[src/rtl/count_code_pkg.sv]
// Shared digit-code constants and 4-bit code <-> decimal conversion helpers
// for the cascaded decade counter.
package count_code_pkg;

    localparam int CODE_8421 = 0;
    localparam int CODE_2421 = 1;
    localparam int CODE_XS3  = 2;

    // Decimal digits above 9 are treated as 0 so a bad load value can never
    // produce an out-of-code state.
    function automatic logic [3:0] encode_digit(input int code, input logic [3:0] digit);
        logic [3:0] d;
        logic [3:0] result;
        d = (digit > 4'd9) ? 4'd0 : digit;
        case (code)
            CODE_2421: result = (d < 4'd5) ? d : d + 4'd6;
            CODE_XS3:  result = d + 4'd3;
            default:   result = d;
        endcase
        return result;
    endfunction

    function automatic logic [3:0] decode_digit(input int code, input logic [3:0] enc);
        logic [3:0] value;
        value = 4'd0;
        case (code)
            CODE_2421: begin
                if (enc <= 4'd4) begin
                    value = enc;
                end else if (enc >= 4'd11) begin
                    value = enc - 4'd6;
                end
            end
            CODE_XS3: begin
                if (enc >= 4'd3 && enc <= 4'd12) begin
                    value = enc - 4'd3;
                end
            end
            default: begin
                if (enc <= 4'd9) begin
                    value = enc;
                end
            end
        endcase
        return value;
    endfunction

endpackage

[src/rtl/count_code_digit.sv]
// One decade digit of the counter: holds a CODE-encoded digit, steps it up or
// down on request and reports when it sits at the wrap value for the direction.
module count_code_digit
    import count_code_pkg::*;
#(
    parameter int CODE = CODE_2421
) (
    input  logic       clock,
    input  logic       reset,
    input  logic       clr,
    input  logic       load,
    input  logic [3:0] load_digit,
    input  logic       step,
    input  logic       up,
    output logic [3:0] code,
    output logic       at_term
);

    localparam logic [3:0] ZERO_CODE = encode_digit(CODE, 4'd0);

    logic [3:0] value;
    logic [3:0] stepped;

    assign value   = decode_digit(CODE, code);
    assign at_term = up ? (value == 4'd9) : (value == 4'd0);

    always_comb begin
        stepped = value;
        if (up) begin
            stepped = at_term ? 4'd0 : value + 4'd1;
        end else begin
            stepped = at_term ? 4'd9 : value - 4'd1;
        end
    end

    // All state moves on the falling clock edge.
    always_ff @(negedge clock or negedge reset) begin
        if (!reset) begin
            code <= ZERO_CODE;
        end else if (clr) begin
            code <= ZERO_CODE;
        end else if (load) begin
            code <= encode_digit(CODE, load_digit);
        end else if (step) begin
            code <= encode_digit(CODE, stepped);
        end
    end

endmodule

[src/rtl/count_decade_n.sv]
// Cascaded DIGITS-digit up/down decade counter with selectable digit code.
// Define COUNT_CODE_CHECK_EN to flag loads that contain non-decimal nibbles on err.
module count_decade_n
    import count_code_pkg::*;
#(
    parameter int DIGITS = 2,
    parameter int CODE   = CODE_2421
) (
    input  logic                  clock,
    input  logic                  reset,
    input  logic                  clr,
    input  logic                  load,
    input  logic [4*DIGITS-1:0]   load_val,
    input  logic                  en,
    input  logic                  up,
    output logic [4*DIGITS-1:0]   count,
    output logic                  carry,
    output logic                  err
);

    logic [DIGITS-1:0] term;
    logic [DIGITS:0]   chain;
    logic              wrap;

    // chain[i] is high when every digit below i is at its wrap value,
    // which is exactly when digit i must step.
    always_comb begin
        chain    = '0;
        chain[0] = 1'b1;
        for (int i = 0; i < DIGITS; i++) begin
            chain[i+1] = chain[i] & term[i];
        end
    end

    assign wrap = chain[DIGITS];

    for (genvar g = 0; g < DIGITS; g++) begin : gen_digit
        count_code_digit #(
            .CODE(CODE)
        ) u_digit (
            .clock      (clock),
            .reset      (reset),
            .clr        (clr),
            .load       (load),
            .load_digit (load_val[4*g +: 4]),
            .step       (en & chain[g]),
            .up         (up),
            .code       (count[4*g +: 4]),
            .at_term    (term[g])
        );
    end

    always_ff @(negedge clock or negedge reset) begin
        if (!reset) begin
            carry <= 1'b0;
        end else begin
            carry <= !clr && !load && en && wrap;
        end
    end

`ifdef COUNT_CODE_CHECK_EN
    logic bad_load;

    always_comb begin
        bad_load = 1'b0;
        for (int i = 0; i < DIGITS; i++) begin
            if (load_val[4*i +: 4] > 4'd9) begin
                bad_load = 1'b1;
            end
        end
    end

    // Sticky until clr or reset; a clean load does not clear it.
    always_ff @(negedge clock or negedge reset) begin
        if (!reset) begin
            err <= 1'b0;
        end else if (clr) begin
            err <= 1'b0;
        end else if (load && bad_load) begin
            err <= 1'b1;
        end
    end
`else
    assign err = 1'b0;
`endif

endmodule

[config.mk]
export PLATFORM = asap7
export DESIGN_NAME = count_decade_n
export DESIGN_NICKNAME = d
export VERILOG_FILES = /design/src/rtl/count_code_pkg.sv /design/src/rtl/count_code_digit.sv /design/src/rtl/count_decade_n.sv
export SDC_FILE = /design/constraint.sdc
export NUM_CORES = 1
export LEC_CHECK = 0
export BUFFER_PORTS_ARGS = -buffer_cell BUFx4_ASAP7_75t_R
export CORE_UTILIZATION = 30
export CORNER = BC
export CTS_BUF_LIST = BUFx4_ASAP7_75t_R
export CTS_CLUSTER_DIAMETER = 50
export DETAILED_ROUTE_END_ITERATION = 10
export PLACE_DENSITY = 0.49
export REMOVE_ABC_BUFFERS = 1
export SKIP_LAST_GASP = 1
export SYNTH_ARGS = -nofsm -noshare
export SYNTH_HDL_FRONTEND = slang
export SYNTH_SLANG_ARGS = --single-unit
[constraint.sdc]
# times in ps, capacitances in fF
create_clock -name clock -period 260 [get_ports clock]
set_clock_uncertainty 15 [all_clocks]
set_input_delay 39 -clock clock [delete_from_list [all_inputs] [get_ports clock]]
set_output_delay 39 -clock clock [all_outputs]
set_load 2 [all_outputs]
==> results of run 1 <==
layout by cell type (no fill, tap or decap), drive strengths merged, types with 6 or more instances in the layout:
| cell | n |
|---|---|
| OR3 | 11 |
| OA211 | 8 |
| NAND2 | 6 |
| NOR2 | 8 |
| AO21 | 21 |
| INV | 31 |
| BUF | 72 |
| TIEHI | 9 |
| AND2 | 8 |
| DFFASRHQN | 9 |
| OA21 | 9 |
| AND3 | 8 |
registers in the layout, summed over array words and instances, names as in the netlist:
register,cells
gen_digit.u_digit.code,8
carry,1
kinds of logic after synthesis:
family	Yosys count
and+or+nand+nor	51
adders and majority gates	1
other	2
xor gates and xnor gates	6
DFF	9
buffers and inverters	37
AOI/OAI and AO/OA	62
final cells by class:
type | instances | area, um^2 | area share [%]
timing repair buffer | 69 | 7.35 | 26.6
tie | 10 | 0.437 | 1.59
inverter | 21 | 1.11 | 4.02
multi-input combinational | 120 | 12.8 | 46.6
clock buffer | 3 | 0.306 | 1.11
clock inverter | 10 | 0.437 | 1.59
tap | 58 | 1.69 | 6.13
sequential | 9 | 3.41 | 12.4
layer usage:
metal  vias to the layer above  part of all wire [%]  track usage (%)
M1                         733                     -                -
M2                         949                    36             12.6
M3                          96                    54             12.3
M4                          11                   7.8             1.61
M5                           0                   2.4             1.94
M6                           0                     0                0
M7                           -                     0                0
report_power, final:
group,leakage (nW),internal (mW),total (mW),switching (mW)
clock,0.391,0.0359,0.0709,0.0349
combinational,16.2,0.0849,0.149,0.0645
sequential,0.949,0.0390,0.0421,0.00310
worst reg2reg max path, stage delays in order (launching register included):
cell and delay, ps:
DFFASRHQNx1 46, BUFx3 26, NOR2x2 11, INVx1 9
OR5x1 41, NAND2x1 23, AND3x1 20, OR3x2 12
worst max-delay path by stage:
stage                     slack [ps]                                  endpoint
final                            -44                                  count[0]
after global routing             -48                                  count[0]
after CTS                        -44                                  count[0]
after detailed placement         -69  gen_digit[1].u_digit.code[1]$_DFFE_NN0P_
after global placement           -66  gen_digit[0].u_digit.code[2]$_DFFE_NN0P_
after floorplan                  -38  gen_digit[1].u_digit.code[1]$_DFFE_NN0P_
what timing repair did:
| item | in CTS | in global routing |
|---|---|---|
| pin swaps | 11 | 11 |
| resized for setup | 26 | 9 |
| setup endpoints to repair | 17 | 16 |
| gates cloned | 1 | 0 |
| setup buffers | 7 | 4 |
==> results.md, run 1 <==
* RSZ-0062 raised after global routing: true
* Run status: finished with violations
* Diode count at 0
* CTS Buffer Depth at 2
* Vias in the first global route at 1723
* Die area at slightly below 100 um^2
* Syn_area_per_cell at 0.112 um^2
* Starting Density at 30.5%
* Worst Path Required at 206 ps
* DRT Pass-1 Iters at 2
* Max VDD drop at ~1.7 mV
* Adder-cell share of the synthesized area at less than 1%
* Reg2reg end: gen_digit[1].u_digit.code[0]$_DFFE_NN0P_
* Final Core Density at 44.7%
* XOR/XNOR Fraction of Synth Area at 5.12%
* DRC Markers at 0
* Main combinational cell family by area after synthesis: compound AO/OA/AOI/OAI gates
* Count of different cell masters after synthesis at 38
* CP Capture Type: output port
* HP Start: gen_digit[0].u_digit.code[1]$_DFFE_NN0P_
* CP top delay family: flip-flops
* M4 WL at between 30 and 40 um
* Clk root buf: BUFx4
* Worst-Margin Slew at 30.6 ps
* Ys Warns at 1
* TritonCTS clock tree: done
* Max Cap Violations at 0
* DR WL/cell at 1.54 um
* Nets@finish at 257
* Vias at around 1800
* Critical Path Fanout Max at 2
* Layout area overhead at 46.7%
* Final WL at about 460 um
* Wire length on M2 at about 170 um
* Path depth of the worst reg2reg path at 7
* Setup crit start: gen_digit[0].u_digit.code[0]$_DFFE_NN0P_
* Largest net degree at the start of global routing at 13
* # hold bufs at CTS at 0
* Post-synthesis compound-gate area fraction at 36.6%
* Final cell count without fillers at 300
* Hold Crit Class: flop to flop
* Die height at 9.92 um
* Failing checks: negative setup slack
* Pre-CTS setup slack at -69.0 ps
* Setup violations, final at 15
* Smallest hold slack at 59.0 ps
* CTS Buf Count at 3
* Final hold vios at 0
* Clock sinks at 9
* Reg2reg start: gen_digit[0].u_digit.code[1]$_DFFE_NN0P_
* Worst path max stage delay at 45 ps
* Clock slew at reported path FFs at 8 ps
* CP cell instances: INVx1 > BUFx4f
* Share of post-route cells with drive strength above 1 at about 50%
* Final GP Congestion at 0.528
* Synth top area share at 18.1%
* Primary FF master, synth: DFFASRHQNx1
* CP max stage cell: DFFASRHQNx1
* Die Span X at 9.92 um
* Max-slew headroom at 90.4%
* Buf/Inv on CP at 2
* Syn Std Cell Area at roughly 19 um^2
* Post-DP HPWL at 355 um
* Post-route cell area at 27.6 um^2
* Sequential area share after synthesis at 18.1%
* DR iter-0 viols at 41
* Final WS setup at -44.1 ps
* Worst path depth at 2
* Setup CP Type: flop to output port
* Power, Total at 0.262 mW
* Simple logic cell fraction of the synthesized area at 25.2%
* Worst R2R Setup Slack at 42 ps
* FFs w/ async S/R, synth at between 90% and 100%
* Slew Viols, Final at 0
* Synth area leaders: DFFASRHQNx1 18%, AO21x1 9.3%, OA211x2 5.0%
* Synth Register Bits at 9
* Clock Latency Late Sink at 45 ps
* Antenna Nets Post-Route at 0
* Vias per cell at slightly below 6
* Worst Hold Depth at 3
* Setup crit start kind: flop
* # port buffers at 22
* First-pass GRT wire length at 766 um
* GRT Overall Usage at under 10%
* Placed Instance Area at 24.7 um^2
* IO Count at 24
* Floorplan core area at 61.7 um^2
* Critical Path AT at 250 ps
* FILL cells at 350
* P per Cell Area at 9510 nW/um^2
* Synth area leader: DFFASRHQNx1
* Placed cells at 276
* Leak Pwr at 17.5 nW
* Synthesized instance count at approximately 170
* H-tree depth at 1
* Top post-synthesis cells by count: 20 x AO21x1, 17 x INVx1, 10 x OR3x1
* Setup TNS Final at -382 ps
* Row count at 29
* Most frequent cell after synthesis: AO21x1
* M3 WL post-DR at roughly 250 um
* Hold EP: gen_digit[0].u_digit.code[1]$_DFFE_NN0P_
* Total gr overflow at 0
Note: power is estimated with default switching activity, not from simulation.
==> inputs of run 2 (changes only) <==
ABC_AREA = 1   (was not set)
CAP_MARGIN = 20   (was not set)
PLACE_DENSITY = 0.48   (was 0.49)
==> results.md, run 2 <==
* Run status: finished with violations
* Failing checks: negative setup slack
* Worst Path Required at 206 ps
* Synth top area share at 15.2%
* Largest regs: gen_digit.u_digit.code: 8 flops, carry: 1 flops
* Vias at approximately 1900
* CTS Buffer Depth at 2
* Diode count at 0
* Vias in the first global route at around 1900
* Synth Register Bits at 9
* H-tree depth at 1
* DR WL/cell at 1.17 um
* Commonest cells after routing, fill and taps aside: 63 x BUFx3, 39 x INVx1, 29 x OAI21x1, 28 x NAND2x1, 23 x NOR2x1
* Nets@finish at 323
* Pre-CTS setup slack at -83.9 ps
* CP cell instances: BUFx6f > INVx11 > BUFx6f
* Leak Pwr at between 20 and 25 nW
* Final WL at 434 um
* Synthesized instance count at about 200
* Synth area leader: DFFASRHQNx1
* Setup crit start kind: flop
* Sequential area share after synthesis at 15.2%
* Total gr overflow at 0
* Most flops, register: gen_digit.u_digit.code
* FILL cells at 420
* P per Cell Area at 12500 nW/um^2
* Worst-Margin Slew at 32.2 ps
* Max-slew headroom at 89.9%
* DRT Pass-1 Iters at 3
* Setup CP Type: flop to output port
* Floorplan core area at 71.9 um^2
* Die area at approximately 110 um^2
* Syn Std Cell Area at 22.4 um^2
* # port buffers at 22
* Hold EP: gen_digit[1].u_digit.code[3]$_DFFE_NN0P_
* Clk root buf: BUFx4
* Placed Instance Area at 30.7 um^2
* FFs w/ async S/R, synth at 100%
* # hold bufs at CTS at 0
* CP max stage cell: DFFASRHQNx1
* Die height at between 10 and 15 um
* Max VDD drop at 1.85 mV
* Largest net degree at the start of global routing at 10
* Reg2reg start: gen_digit[0].u_digit.code[2]$_DFFE_NN0P_
* HP Start: gen_digit[1].u_digit.code[3]$_DFFE_NN0P_
* Final WS setup at -45.6 ps
* Ys Warns at 1
* IO Count at 24
* CTS Buf Count at 3
* First-pass GRT wire length at 771 um
* Primary FF master, synth: DFFASRHQNx1
* Worst Hold Depth at 2
* Commonest non-fill, non-tap cell in the layout: BUFx3
* Syn_area_per_cell at 0.109 um^2
* Vias per cell at 5.21
* Clock slew at reported path FFs at around 7.0 ps
* Final hold vios at 0
* Path depth of the worst reg2reg path at 14
* TritonCTS clock tree: done
* Clock sinks at 9
* Starting Density at between 30% and 40%
* Row count at 31
* Final GP Congestion at 0.537
* Top post-synthesis cells by count: 31 x INVx1, 29 x OAI21x1, 28 x NAND2x1
* GRT Overall Usage at under 10%
* Slew Viols, Final at 0
* Post-DP HPWL at 388 um
* Clock Latency Late Sink at about 44 ps
* Worst path most repeated cell: BUFx6f
* Max Cap Violations at 0
* Setup violations, final at 16
* Layout area overhead at 50.4%
* RSZ-0062 raised after global routing: true
* Reg2reg end: gen_digit[0].u_digit.code[2]$_DFFE_NN0P_
* Antenna Nets Post-Route at 0
* Critical Path AT at 252 ps
* Max FFs per register at 8
* Worst path max stage delay at 42 ps
* CP Capture Type: output port
* Critical Path Fanout Max at 2
* Synth area leaders: DFFASRHQNx1 15%, OAI21x1 15%, NAND2x1 11%
* DRC Markers at 0
* Count of different cell masters after synthesis at 35
* DR iter-0 viols at 13
* Worst R2R Setup Slack at -4 ps
* Die Span X at 10.6 um
* Most frequent cell after synthesis: INVx1
* Hold Crit Class: flop to flop
* Post-route cell area at 33.7 um^2
* Share of post-route cells with drive strength above 1 at 42.5%
run 2: layout make-up:
| type | count | area (um^2) | area share (%) |
|---|---|---|---|
| clock buffer | 3 | 0.306 | 0.908 |
| clock inverter | 10 | 0.437 | 1.30 |
| inverter | 40 | 2.26 | 6.70 |
| multi-input combinational | 144 | 15.6 | 46.4 |
| sequential | 9 | 3.41 | 10.1 |
| tap | 62 | 1.81 | 5.36 |
| tie | 10 | 0.437 | 1.30 |
| timing repair buffer | 92 | 9.42 | 27.9 |
run 2: stage by stage:
step	total power, mW	hold slack [ps]	cells	setup TNS [ps]	util, %
final	0.420	43.9	370	-477	46.9
after global routing	0.442	46.9	370	-538	46.9
after CTS	0.419	44.0	365	-488	46.3
after detailed placement	0.340	44.0	343	-642	42.7
after global placement	0.340	44.0	343	-634	42.7
after floorplan	0.253	42.2	204	-493	-
run 2: power by group:
part / total (mW) / internal, mW / switching [mW]
sequential: 0.0518 / 0.0459 / 0.00597
clock: 0.0694 / 0.0359 / 0.0335
combinational: 0.299 / 0.145 / 0.154
total: 0.420 / 0.227 / 0.193
run 2: how the worst max path moves through the flow:
stage	start	end
global route	gen_digit[0].u_digit.code[2]$_DFFE_NN0P_	count[2]
global placement	up	gen_digit[0].u_digit.code[1]$_DFFE_NN0P_
CTS	gen_digit[0].u_digit.code[2]$_DFFE_NN0P_	count[2]
finish	gen_digit[0].u_digit.code[2]$_DFFE_NN0P_	count[2]
detailed placement	up	gen_digit[0].u_digit.code[1]$_DFFE_NN0P_
floorplan	up	gen_digit[0].u_digit.code[1]$_DFFE_NN0P_
run 2: logic make-up after synthesis:
family	after synthesis	synth area share, %
AND/OR/NAND/NOR	75	33.2
flip-flops	9	15.2
buffers and inverters	50	15.0
AO/OA/AOI/OAI	64	32.5
other	2	0.390
XOR/XNOR	5	3.64
run 2: critical path, delay by kind of cell (launching register included):
family	cells	cell delay, ps
flops	1	42
buf+inv	3	35
run 2: repair_timing:
action | in CTS | in global routing
pin swaps | 13 | 6
gates resized for setup | 33 | 0
hold endpoints to repair | 0 | 0
setup buffers | 10 | 5
endpoints found under the setup margin | 17 | 16
run 2: routing by layer:
layer	track usage, %	up-vias	wire [um]
M6	0	0	0
M5	1.05	0	9
M1	-	845	-
M4	1.66	20	27
M7	0	-	0
M2	11.2	1006	182
M3	10.4	55	214
==> inputs of run 3 (changes only) <==
SYNTH_HIERARCHICAL = 1   (was not set)
SYNTH_MINIMUM_KEEP_SIZE = 0   (was not set)
==> results.md, run 3 <==
* CTS Buffer Depth at 2
* Largest regs: gen_digit.u_digit/code: 8 flops, carry: 1 flops
* Final hold vios at 0
* CP max stage cell: DFFASRHQNx1
* Setup crit start kind: flop
* Most flops, register: gen_digit.u_digit/code
* First-pass GRT wire length at 733 um
* Commonest non-fill, non-tap cell in the layout: BUFx3
* CTS Buf Count at 3
* Largest net degree at the start of global routing at 10
* Failing checks: negative setup slack
* Vias per cell at 5.21
* P per Cell Area at 12800 nW/um^2
* GRT Overall Usage at 4.92%
* Clock sinks at 9
* Run status: finished with violations
* Die height at around 11 um
* Critical Path Fanout Max at 2
* Most frequent cell after synthesis: INVx1
* Antenna Nets Post-Route at 0
* Leak Pwr at about 19 nW
* Simple logic cell fraction of the synthesized area at 29.5%
* Final Core Density at 43.0%
* Synth area leaders: DFFASRHQNx1 15%, OAI21x1 15%, NAND2x1 11%
* Clock Latency Late Sink at 44 ps
* Power, Total at slightly below 0.4 mW
* Post-synthesis compound-gate area fraction at 35.4%
* Slew Viols, Final at 0
* Max Cap Violations at 0
* Setup CP Type: flop to output port
* RSZ-0062 raised after global routing: true
* Post-DP HPWL at 378 um
* TritonCTS clock tree: done
* # port buffers at 22
* Max FFs per register at 8
* Max-slew headroom at 84.6%
* Starting Density at 31.0%
* # hold bufs at CTS at 0
* Diode count at 0
* Sequential area share after synthesis at 15.3%
* Share of post-route cells with drive strength above 1 at 40.0%
* Max VDD drop at between 2 and 3 mV
* Worst-Margin Slew at around 49 ps
* DRC Markers at 0
* Top post-synthesis cells by count: 30 x INVx1, 29 x OAI21x1, 28 x NAND2x1
* Vias in the first global route at 1804
* FILL cells at ~420
* CP Capture Type: output port
* Synth top area share at between 10% and 20%
* CP cell instances: INVx6 > BUFx6f
* Worst path max stage delay at 53 ps
* Die area at around 110 um^2
* Syn_area_per_cell at 0.109 um^2
* IO Count at 24
* Primary FF master, synth: DFFASRHQNx1
* DR iter-0 viols at 15
* Synth Register Bits at 9
* Nets@finish at 295
* Ys Warns at 34
* Syn Std Cell Area at 22.3 um^2
* Count of different cell masters after synthesis at 32
* Worst R2R Setup Slack at 10 ps
* Total gr overflow at 0
* Final WS setup at -44.0 ps
* Vias at approximately 1800
* Final WL at 425 um
* Main combinational cell family by area after synthesis: compound AO/OA/AOI/OAI gates
* DRT Pass-1 Iters at 2
* Final GP Congestion at 0.535
* FFs w/ async S/R, synth at 100%
* Synthesized instance count at 204
* Layout area overhead at 38.8%
* Clk root buf: BUFx4
* Worst Path Required at 206 ps
* DR WL/cell at 1.24 um
* Setup violations, final at 16
* Row count at 31
* Clock slew at reported path FFs at between 7 and 8 ps
* Synth area leader: DFFASRHQNx1
* H-tree depth at 1
* XOR/XNOR Fraction of Synth Area at 3.73%
* Commonest cells after routing, fill and taps aside: 43 x BUFx3, 31 x INVx1, 29 x OAI21x1, 28 x NAND2x1, 20 x AOI21x1
* Floorplan core area at 71.9 um^2
* Die Span X at around 11 um
* Critical Path AT at 250 ps
* Hold Crit Class: flop to flop
* Adder-cell share of the synthesized area at 0%
run 3: per-stage QoR:
| stage | hold WS (ps) | TNS [ps] | setup WS [ps] | cells | instance area (um^2) |
|---|---|---|---|---|---|
| 3_5_place_dp | 50.3 | -543 | -68.9 | 328 | 29.1 |
| 2_1_floorplan | 46.9 | -364 | -56.1 | 202 | 21.3 |
| 3_3_place_gp | 50.7 | -542 | -68.4 | 328 | 29.1 |
| 4_1_cts | 50.0 | -402 | -44.4 | 342 | 30.9 |
| 6_report | 50.0 | -402 | -44.0 | 342 | 30.9 |
| 5_1_grt | 52.6 | -469 | -47.8 | 342 | 30.9 |
run 3: final timing paths:
check,start,to,depth (start not counted)
setup reg to reg,gen_digit[0].u_digit/code[1]$_DFFE_NN0P_,gen_digit[0].u_digit/code[1]$_DFFE_NN0P_,11
max in group asynchronous,reset,gen_digit[1].u_digit/code[2]$_DFFE_NN0P_,1
setup / recovery,gen_digit[0].u_digit/code[1]$_DFFE_NN0P_,count[1],2
hold reg to reg,gen_digit[1].u_digit/code[3]$_DFFE_NN0P_,gen_digit[1].u_digit/code[3]$_DFFE_NN0P_,2
hold / removal,gen_digit[1].u_digit/code[3]$_DFFE_NN0P_,gen_digit[1].u_digit/code[3]$_DFFE_NN0P_,2
min in group asynchronous,reset,gen_digit[0].u_digit/code[3]$_DFFE_NN0P_,1
run 3: repair_timing:
action	CTS	global route
setup endpoints to repair	17	16
gates resized for setup	35	2
gates cloned	1	0
pin swaps	15	7
setup buffers	3	0
run 3: power breakdown:
group          switching (mW)  total, mW  internal, mW
combinational           0.153      0.274         0.121
sequential            0.00767     0.0531        0.0455
clock                  0.0338     0.0697        0.0359
total                   0.194      0.397         0.203
run 3: kinds of logic (layout without fill, tap and decap cells):
kind of cell              Yosys count  in the layout
buffers and inverters              50            120
AOI/OAI and AO/OA                  69             69
other                               4             10
DFF                                 9              9
xor gates and xnor gates            5              5
and+or+nand+nor                    67             67
run 3: worst max-delay path: cells and delay by family, from the launching register on:
kind	cells	cell delay [ps]
buf+inv	2	22
flops	1	53
run 3: area by class of cell:
type                       instances  area (um^2)  area share [%]
timing repair buffer              68         7.04            22.8
sequential                         9         3.41            11.0
tie                               10        0.437            1.41
clock buffer                       3        0.306           0.990
multi-input combinational        141         15.3            49.5
inverter                          39         2.19            7.07
clock inverter                    10        0.437            1.41
tap                               62         1.81            5.85
run 3: routing by layer:
layer	track usage, %	up-vias	routed length [um]
M1	-	785	-
M2	10.5	925	174
M3	10.1	54	211
M4	2.00	17	26
M5	1.17	0	12
M6	0	0	0
M7	0	-	0
